File: config.mk
export PLATFORM = ihp-sg13g2
export DESIGN_NAME = axis_join_arbiter_rr
export DESIGN_NICKNAME = d
export VERILOG_FILES = /design/src/rtl/axis_join_arbiter_rr.sv
export SDC_FILE = /design/constraint.sdc
export NUM_CORES = 1
export LEC_CHECK = 0
export BUFFER_PORTS_ARGS = -buffer_cell sg13g2_buf_2
export CAP_MARGIN = 25
export CORE_MARGIN = 30
export CORE_UTILIZATION = 45
export CTS_BUF_LIST = sg13g2_buf_8
export DETAILED_ROUTE_END_ITERATION = 8
export PLACE_DENSITY = 0.84
export SLEW_MARGIN = 20
export SYNTH_ARGS = -nofsm -noshare
export SYNTH_HDL_FRONTEND = slang
export SYNTH_SLANG_ARGS = --single-unit
File: constraint.sdc
create_clock -name clk -period 2.57 [get_ports clk]
set_clock_uncertainty 0.2 [all_clocks]
set_input_delay 0.514 -clock clk [delete_from_list [all_inputs] [get_ports clk]]
set_output_delay 0.514 -clock clk [all_outputs]
set_load 0.1 [all_outputs]
File: src/rtl/axis_join_arbiter_rr.sv
// Packet-granular S_COUNT:1 AXI4-Stream arbiter mux with registered, source-tagged output.
// state | meaning:  IDLE | no grant, arbitrating   BUSY | grant held until tlast accepted
module axis_join_arbiter_rr #(
    parameter int S_COUNT    = 4,
    parameter int DATA_WIDTH = 64,
    parameter int ARB_MODE   = 0,
    parameter int ID_WIDTH   = (S_COUNT > 1) ? $clog2(S_COUNT) : 1
) (
    input  logic                          clk,
    input  logic                          rst,
    input  logic [S_COUNT-1:0]            ien,
    input  logic [S_COUNT-1:0]            s_axis_tvalid,
    input  logic [S_COUNT*DATA_WIDTH-1:0] s_axis_tdata,
    input  logic [S_COUNT-1:0]            s_axis_tlast,
    output logic [S_COUNT-1:0]            s_axis_tready,
    output logic                          m_axis_tvalid,
    output logic [DATA_WIDTH-1:0]         m_axis_tdata,
    output logic                          m_axis_tlast,
    output logic [ID_WIDTH-1:0]           m_axis_tid,
    input  logic                          m_axis_tready,
    output logic                          busy
);
    typedef enum logic {IDLE = 1'b0, BUSY = 1'b1} state_t;

    state_t                state;
    logic [ID_WIDTH-1:0]   grant_idx;
    logic [ID_WIDTH-1:0]   last_grant;
    logic [ID_WIDTH-1:0]   pick_idx;
    logic [ID_WIDTH-1:0]   upper_idx;
    logic [ID_WIDTH-1:0]   lower_idx;
    logic                  upper_found;
    logic [S_COUNT-1:0]    req;
    logic                  out_free;
    logic                  beat;
    logic [DATA_WIDTH-1:0] sel_data;
    logic                  sel_last;
    logic                  sel_valid;

    assign req      = ien & s_axis_tvalid;
    assign out_free = !m_axis_tvalid || m_axis_tready;
    assign busy     = (state == BUSY);
    assign beat     = busy && sel_valid && out_free;

    // Round-robin takes the lowest requester above last_grant, wrapping to the lowest overall.
    always_comb begin
        upper_idx   = '0;
        lower_idx   = '0;
        upper_found = 1'b0;
        for (int i = S_COUNT - 1; i >= 0; i--) begin
            if (req[i]) begin
                lower_idx = ID_WIDTH'(i);
                if (ID_WIDTH'(i) > last_grant) begin
                    upper_idx   = ID_WIDTH'(i);
                    upper_found = 1'b1;
                end
            end
        end
        if (ARB_MODE == 1 || !upper_found) pick_idx = lower_idx;
        else                               pick_idx = upper_idx;
    end

    always_comb begin
        sel_data  = '0;
        sel_last  = 1'b0;
        sel_valid = 1'b0;
        for (int i = 0; i < S_COUNT; i++) begin
            if (grant_idx == ID_WIDTH'(i)) begin
                sel_data  = s_axis_tdata[i*DATA_WIDTH +: DATA_WIDTH];
                sel_last  = s_axis_tlast[i];
                sel_valid = s_axis_tvalid[i];
            end
        end
    end

    always_comb begin
        s_axis_tready = '0;
        for (int i = 0; i < S_COUNT; i++) begin
            if (busy && grant_idx == ID_WIDTH'(i)) s_axis_tready[i] = out_free;
        end
    end

    always_ff @(posedge clk or posedge rst) begin
        if (rst) begin
            state         <= IDLE;
            grant_idx     <= '0;
            last_grant    <= ID_WIDTH'(S_COUNT - 1);
            m_axis_tvalid <= 1'b0;
            m_axis_tdata  <= '0;
            m_axis_tlast  <= 1'b0;
            m_axis_tid    <= '0;
        end else begin
            case (state)
                IDLE: begin
                    if (req != '0) begin
                        grant_idx <= pick_idx;
                        if (ARB_MODE == 0) last_grant <= pick_idx;
                        state <= BUSY;
                    end
                end
                BUSY: begin
                    if (beat && sel_last) state <= IDLE;
                end
                default: state <= IDLE;
            endcase

            if (beat) begin
                m_axis_tvalid <= 1'b1;
                m_axis_tdata  <= sel_data;
                m_axis_tlast  <= sel_last;
                m_axis_tid    <= grant_idx;
            end else if (m_axis_tready) begin
                m_axis_tvalid <= 1'b0;
            end
        end
    end
endmodule

==> run metrics, run 1 <==
Final Wtd Congestion=0.671; Critical Setup Path Class=input pin to primary output; DRC=0; RSZ-0062 raised after global routing=no; WL/cell=43.1 µm; CP max stage cell=buf_2; CP bufs+invs=2; Synth cell types=25; Remaining Overflow, GRT=0; Initial Util=45.6%; global-route wire length before repair=38.4 mm; max-slew violations=0; max-fanout violation count=1; Slew @ Worst Pin=385 ps; Layout Utilization=65.4%; CTS Root Buffer Type=buf_8; Initial DRC Count=244; Commonest cells post-synth=73 x dfrbpq_1, 65 x mux2_1, 65 x mux4_1; area of the multi-input gates=4050 µm²; Final Non-Filler Cells=661; Max transition margin=84.7%; power per cell area=727 nW/µm²; P&R area growth vs syn=43.5%; Die Y-Extent=194 µm; Tightest Hold Check Type=flip-flop to flip-flop; post-synthesis instance total=275; delay of the slowest cell on the worst path=250 ps; Num CTS Buffers=17; Final period util=72.6%; die width=194 µm; CTS tree=built; Max FO, Critical Path=6; arrival time worst endpoint=1150 ps; filler instances=795; first-pass iteration count of the detailed router=7; vias in the first global route=4,302; Metal3 routed WL=11.7 mm; setup TNS=0 ps; vias=3,947; Synth warnings=1; Final Hold Viols=0; Placed Cells=637; nets@finish=927; Top Family by Delay on Critical Path=simple AND/OR/NAND/NOR gates; FF+latch area=3580 µm²; fraction of layout cells with a size suffix above 1=56.1%; die area=37,500 µm²; final WL=28.5 mm; Clock Latency Late Sink=220 ps; Yosys top cell by area=dfrbpq_1; largest net degree at the start of global routing=17; post-CTS resize count=0; initial antenna violation count=0; final setup vio count=0; Max Freq=0.536 GHz; clk sinks=73; Yosys reg bits=73; Metal4 WL post-DR=665 µm; CP Data Required Time=1860 ps; Post-Syn Area=8050 µm²; top-count cell post-synth=dfrbpq_1; crit path cell chain=buf_2 -> nand2b_1 -> nand2_2 -> nor3_1 -> buf_2; total power=8.40 mW; failing checks=fanout limit; cts hold-fix bufs=0; CTS H-tree lvls=4; average size of a mapped cell=29.3 µm²; area of the core=17,700 µm²; Seq/Total Area, Yosys=44.4%; area of all placed cells without fillers=11,600 µm²; post-layout min period=1860 ps; Top cell by count, worst path=buf_2; post-route ant nets=0; Area contributors post-synth=dfrbpq_1 44%, mux4_1 31%, mux2_1 15%; Tot GR Track Use=9.83%; leak pwr=486 nW; wire length on Metal2=16.2 mm; status=finished, violations left; hold slack=83.2 ps; Reg clk slew, reported paths=30 ps; maximum vdd ir drop=4970 µV; Worst Slack Setup Final=705 ps; dpl ws=618 ps; Yosys top cell area share=44.4%; Ant. Diodes=0; post-DP HPWL=25.5 mm; row cnt=35; # IOs=344; worst-case clock buffer depth=2; Post-DP Area=11,100 µm²; vias per cell=5.97; buffers added on ports=343; # Post-CTS Setup Buffers=0; Synthesized Nets=546; CP Launch Type=input pin; Setup crit end kind=primary output; Synth Flop Type=dfrbpq_1; MaxCap Viol Count=0; n_taps=0
[path summary, 6_finish.rpt]
kind                                            from                            to  slack [ps]  cells past startpoint
max in group asynchronous                        rst  m_axis_tdata[17]$_DFFE_PP0P_        1140                      4
max reg2reg                 grant_idx[0]$_DFFE_PP0P_  m_axis_tdata[35]$_DFFE_PP0P_         750                      5
min                        m_axis_tid[0]$_DFFE_PP0P_     m_axis_tid[0]$_DFFE_PP0P_          80                      2
max                                    m_axis_tready              s_axis_tready[2]         710                      5
min in group asynchronous                        rst     last_grant[1]$_DFFE_PP1P_         510                      2
min reg2reg                m_axis_tid[0]$_DFFE_PP0P_     m_axis_tid[0]$_DFFE_PP0P_          80                      2
[cell usage in the layout, fill, tap and decap left out]
cell type / count
buf_2: 351
inv_1: 14
or3_1: 1
mux4_1: 65
a221oi_1: 1
nand2_1: 7
o21ai_1: 4
buf_1: 34
mux2_2: 1
buf_8: 17
dfrbpq_1: 73
nand3b_1: 1
a21o_1: 2
nand2_2: 1
mux2_1: 65
nand2b_1: 2
buf_4: 1
and3_1: 1
a22oi_1: 5
nor3_1: 5
and2_1: 2
nor2_1: 5
a21oi_1: 2
nand3_1: 1
[area by class of cell]
type | instances | share of cell area [%]
Clock inverter | 7 | 0.330
Inverter | 7 | 0.330
Sequential cell | 73 | 31.0
Clock buffer | 17 | 3.47
Timing Repair Buffer | 386 | 29.8
Multi-Input combinational cell | 171 | 35.1
[where the power goes]
| part | internal, mW | total [mW] | switching (mW) |
|---|---|---|---|
| Combinational | 2.00 | 5.01 | 3.01 |
| Clock | 0.488 | 0.792 | 0.303 |
| Sequential | 2.38 | 2.60 | 0.221 |
| Total | 4.87 | 8.40 | 3.53 |
[logic make-up (layout without fill, tap and decap cells)]
kind of cell    count (synthesis)  in the layout  share of synthesized area [%]
buf+inv                        31            417                           5.23
simple gates                   26             26                           2.82
mux                           131            131                           45.7
flops                          73             73                           44.4
compound gates                 14             14                           1.85
[registers in the layout, indices dropped and copies added (netlist names)]
name and cells:
grant_idx 2, m_axis_tvalid 1, last_grant 2, m_axis_tlast 1, m_axis_tdata 64, busy 1, m_axis_tid 2
[per-layer routing]
layer   track usage, %  up-vias  part of all wire, %
Metal1               -     2002                    -
Metal2            26.2     1857                   57
Metal3            14.3       88                   41
Metal4           0.277        0                  2.3
Metal5               0        -                    0
[tightest hold or removal path: stages (launching register included)]
cell,delay (ps)
dfrbpq_1,180
nand2_1,40
o21ai_1,40
No activity file was read; power rests on OpenSTA's default activity.
==> run 2, diff against run 1 <==
Settings changed: CORE_UTILIZATION 45 to 41, PLACE_DENSITY 0.84 to 0.81.
Clock period 2.57 ns to 1.6 ns, I/O delays scaled along.
==> run metrics, run 2 (synthesis results as in run 1) <==
arrival time worst endpoint=1420 ps; filler instances=947; largest net degree at the start of global routing=17; WL/cell=42.7 µm; setup TNS=0 ps; n_taps=0; wire length on Metal2=16.7 mm; die area=40,000 µm²; CTS H-tree lvls=4; fraction of layout cells with a size suffix above 1=58.3%; worst-case clock buffer depth=2; Initial Util=41.2%; CP Launch Type=flip-flop; cts hold-fix bufs=0; area of the core=19,500 µm²; Max FO, Critical Path=8; nets@finish=936; vias=3,977; total power=14.0 mW; power per cell area=1170 nW/µm²; final WL=29.0 mm; commonest non-fill, non-tap cell in the layout=buf_2; Final period util=94.8%; CP max stage cell=dfrbpq_1; die width=200 µm; first-pass iteration count of the detailed router=4; vias in the first global route=4,417; Remaining Overflow, GRT=0; final setup vio count=0; Slew @ Worst Pin=277 ps; post-DP HPWL=25.8 mm; P&R area growth vs syn=49.3%; Max Freq=0.659 GHz; failing checks=fanout limit; Final Hold Viols=0; row cnt=37; MaxCap Viol Count=0; CTS Root Buffer Type=buf_8; Max transition margin=88.9%; largest register by flop count=m_axis_tdata; buffers added on ports=343; global-route wire length before repair=39.1 mm; Critical Setup Path Class=flip-flop to flip-flop; post-layout min period=1520 ps; RSZ-0062 raised after global routing=no; Initial DRC Count=287; max reg flops=64; max-slew violations=0; CTS tree=built; Clock Latency Late Sink=220 ps; vias per cell=5.87; Final Wtd Congestion=0.641; Metal3 routed WL=11.7 mm; status=finished, violations left; Tot GR Track Use=9.31%; Die Y-Extent=200 µm; Tightest Hold Check Type=flip-flop to flip-flop; delay of the slowest cell on the worst path=290 ps; # Post-CTS Setup Buffers=0; max-fanout violation count=1; crit path cell chain=mux2_2 -> nor2_1 -> or3_1 -> buf_8 -> buf_2 -> mux2_1; CP Data Required Time=1510 ps; DRC=0; Metal4 WL post-DR=574 µm; most frequent cells in the layout=354 x buf_2, 71 x dfrbpq_1, 65 x mux4_1, 65 x mux2_1, 27 x buf_8; Ant. Diodes=0; CP bufs+invs=2; Top Family by Delay on Critical Path=multiplexers; clk sinks=73; Reg clk slew, reported paths=30 ps; maximum vdd ir drop=9810 µV; # IOs=344; initial antenna violation count=0; leak pwr=584 nW; hold slack=92.7 ps; Num CTS Buffers=17; Setup crit end kind=flip-flop; post-route ant nets=0; post-CTS resize count=0
==> run 2: layout make-up <==
cell class	instances	area, µm²	area share [%]
multi-input combinational	171	4080	34.0
timing repair buffer	395	3830	31.9
sequential	73	3580	29.8
clock buffer	17	401	3.34
clock inverter	15	81.6	0.680
inverter	7	39.9	0.332
==> run 2: worst paths after layout <==
path | from | endpoint | slack [ps] | cells after the start
worst max-delay path | grant_idx[0]$_DFFE_PP0P_ | m_axis_tdata[7]$_DFFE_PP0P_ | 80 | 6
worst max register to register | grant_idx[0]$_DFFE_PP0P_ | m_axis_tdata[7]$_DFFE_PP0P_ | 80 | 6
worst min register to register | m_axis_tlast$_DFFE_PP0P_ | m_axis_tlast$_DFFE_PP0P_ | 90 | 2
max in group asynchronous | rst | m_axis_tdata[8]$_DFFE_PP0P_ | 640 | 4
min in group asynchronous | rst | m_axis_tdata[48]$_DFFE_PP0P_ | 160 | 2
worst min-delay path | m_axis_tlast$_DFFE_PP0P_ | m_axis_tlast$_DFFE_PP0P_ | 90 | 2
==> run 2: worst register-to-register path: cells and delay by family (launching register included) <==
family / cells / stage delay (ps)
flops: 1 / 290
simple gates: 2 / 240
buf+inv: 2 / 250
mux: 2 / 410
==> run 2: metal layers <==
metal	part of all wire, %	vias up	global-route usage, %
Metal1	-	2031	-
Metal3	40	82	13.6
Metal5	0	-	0
Metal2	58	1864	24.6
Metal4	2.0	0	0.268
==> run 2: power breakdown <==
part           switching, mW  total (mW)  internal [mW]
logic                   4.94        8.53           3.60
registers              0.343        4.17           3.82
clock network          0.530        1.33          0.801
==> run 2: stage by stage <==
stage	util (%)	cell area, µm²	cells	setup WS [ps]
2_1_floorplan	-	8080	275	30.8
3_3_place_gp	59.0	11500	646	107
3_5_place_dp	59.0	11500	646	33.3
4_1_cts	61.5	12000	678	18.7
5_1_grt	61.5	12000	678	13.6
6_report	61.5	12000	678	83.3
==> run 3, diff against run 2 <==
Settings changed: CORE_ASPECT_RATIO from default to 2, RECOVER_POWER from default to 100, REMOVE_ABC_BUFFERS from default to 1.
==> run metrics, run 3 (synthesis results as in run 1) <==
Die Y-Extent=258 µm; cell-internal power=7.80 mW; Final Hold Viols=0; flop2flop setup slack=60 ps; worst-case clock buffer depth=2; die width=159 µm; Worst R2R Path Depth=4; Tot GR Track Use=9.56%; WL/cell=44.1 µm; Placed Cells=651; row cnt=52; CTS tree=built; arrival time worst endpoint=1450 ps; most frequent cells in the layout=278 x buf_2, 113 x buf_1, 72 x dfrbpq_1; Max FO, Critical Path=7; Clock Latency Late Sink=230 ps; cts hold-fix bufs=0; die area=41,100 µm²; P_sw=5.75 mW; setup TNS=0 ps; CP Launch Type=flip-flop; post-route ant nets=0; CP max stage cell=mux4_1; Setup crit end kind=flip-flop; vias=4,196; Remaining Overflow, GRT=0; Critical Setup Path Class=flip-flop to flip-flop; final setup vio count=0; leak pwr=575 nW; Worst Hold Path EP=m_axis_tid[0]$_DFFE_PP0P_; CP Data Required Time=1510 ps; buffers added on ports=343; P&R area growth vs syn=45.1%; Final period util=96.1%; Sequential Power Share=30.7%; max-fanout violation count=1; power per cell area=1160 nW/µm²; largest register by flop count=m_axis_tdata; Hold Path Depth=2; first-pass iteration count of the detailed router=4; Max Freq=0.650 GHz; final WL=29.8 mm; MaxCap Viol Count=0; clk sinks=73; Final Wtd Congestion=0.660; max-slew violations=0; vias in the first global route=4,380; n_taps=0; CTS H-tree lvls=4; delay of the slowest cell on the worst path=320 ps; # IOs=344; Slew @ Worst Pin=462 ps; r2r endpoint=m_axis_tdata[11]$_DFFE_PP0P_; RSZ-0062 raised after global routing=no; nets@finish=941; Max transition margin=81.6%; Ant. Diodes=0; post-DP HPWL=26.9 mm; Num CTS Buffers=17; Initial Util=41.6%; largest net degree at the start of global routing=17; commonest non-fill, non-tap cell in the layout=buf_2; clock group share of total power=9.5%; vias per cell=6.22; Reg clk slew, reported paths=30 ps; Hold Path Origin=m_axis_tid[0]$_DFFE_PP0P_; fraction of layout cells with a size suffix above 1=45.5%; crit path cell chain=buf_1 -> buf_1 -> mux4_1 -> mux2_1; max reg flops=64; status=finished, violations left; Comb power frac=59.9%; maximum vdd ir drop=9340 µV; area of the core=19,300 µm²; Top cell by count, worst path=buf_1; DRC=0; Final Non-Filler Cells=675; Initial DRC Count=202; reg2reg start=grant_idx[0]$_DFFE_PP0P_; failing checks=fanout limit; global-route wire length before repair=40.3 mm; initial antenna violation count=0; CTS Root Buffer Type=buf_8; Net Sw Frac=42.4%; Tightest Hold Check Type=flip-flop to flip-flop; post-layout min period=1540 ps
## run 3: cell types whose count changed in the layout (fill, tap and decap cells not counted), sizes merged
cell / previous run / this run
inv: 22 / 14
buf: 412 / 417
## run 3: routing by layer
| layer | wire, µm | track usage (%) |
|---|---|---|
| Metal5 | 0 | 0 |
| Metal4 | 988 | 0.100 |
| Metal3 | 13000 | 14.5 |
| Metal2 | 15700 | 25.0 |
## run 3: power groups by stage
stage / Sequential (mW) / Clock [mW] / Combinational [mW]
after floorplan: 7.43 / 0 / 3.63
after global placement: 4.16 / 0 / 8.31
after detailed placement: 4.18 / 0 / 8.46
after CTS: 4.18 / 1.31 / 8.47
after global routing: 4.23 / 1.38 / 8.46
final: 4.16 / 1.28 / 8.11
## run 3: worst max-delay path, delay by kind of cell (launching register included)
kind | cells | cell delay [ps]
buf+inv | 2 | 530
mux | 2 | 440
flops | 1 | 230
## run 3: worst max-delay path by stage
stage	from	end	slack, ps	depth (start not counted)
2_1_floorplan	grant_idx[0]$_DFFE_PP0P_	busy$_DFF_PP0_	-2570	5
3_3_place_gp	s_axis_tvalid[3]	m_axis_tdata[40]$_DFFE_PP0P_	70	7
3_5_place_dp	s_axis_tvalid[2]	m_axis_tdata[15]$_DFFE_PP0P_	40	7
4_1_cts	grant_idx[0]$_DFFE_PP0P_	m_axis_tdata[40]$_DFFE_PP0P_	30	4
5_1_grt	grant_idx[0]$_DFFE_PP0P_	m_axis_tdata[31]$_DFFE_PP0P_	10	4
6_report	grant_idx[0]$_DFFE_PP0P_	m_axis_tdata[11]$_DFFE_PP0P_	60	4
## run 3: stage by stage
stage               instance area [µm²]  setup slack, ps  util [%]  hold slack [ps]  total power, mW
floorplan                          7670            -2570         -             91.0             11.1
global placement                  11500             73.1      59.3             84.6             12.5
detailed placement                11500             37.7      59.3             84.2             12.6
CTS                               11900             30.6      61.6             96.9             14.0
global route                      11700             11.0      60.4              117             14.1
finish                            11700             61.8      60.4             92.5             13.6
## run 3: final cells by class
cell class                      count  area (µm²)
Multi-Input combinational cell    171        4050
Clock buffer                       17         401
Inverter                            7        38.1
Fill cell                         982        7660
Sequential cell                    73        3580
Clock inverter                      7        38.1
Timing Repair Buffer              400        3570
## run 3: what timing repair did
| action | in CTS | in global routing |
|---|---|---|
| gates resized for setup | 1 | 1 |
| endpoints found under the setup margin | 1 | 5 |
| setup buffers | 0 | 0 |
| gates cloned | 0 | 0 |
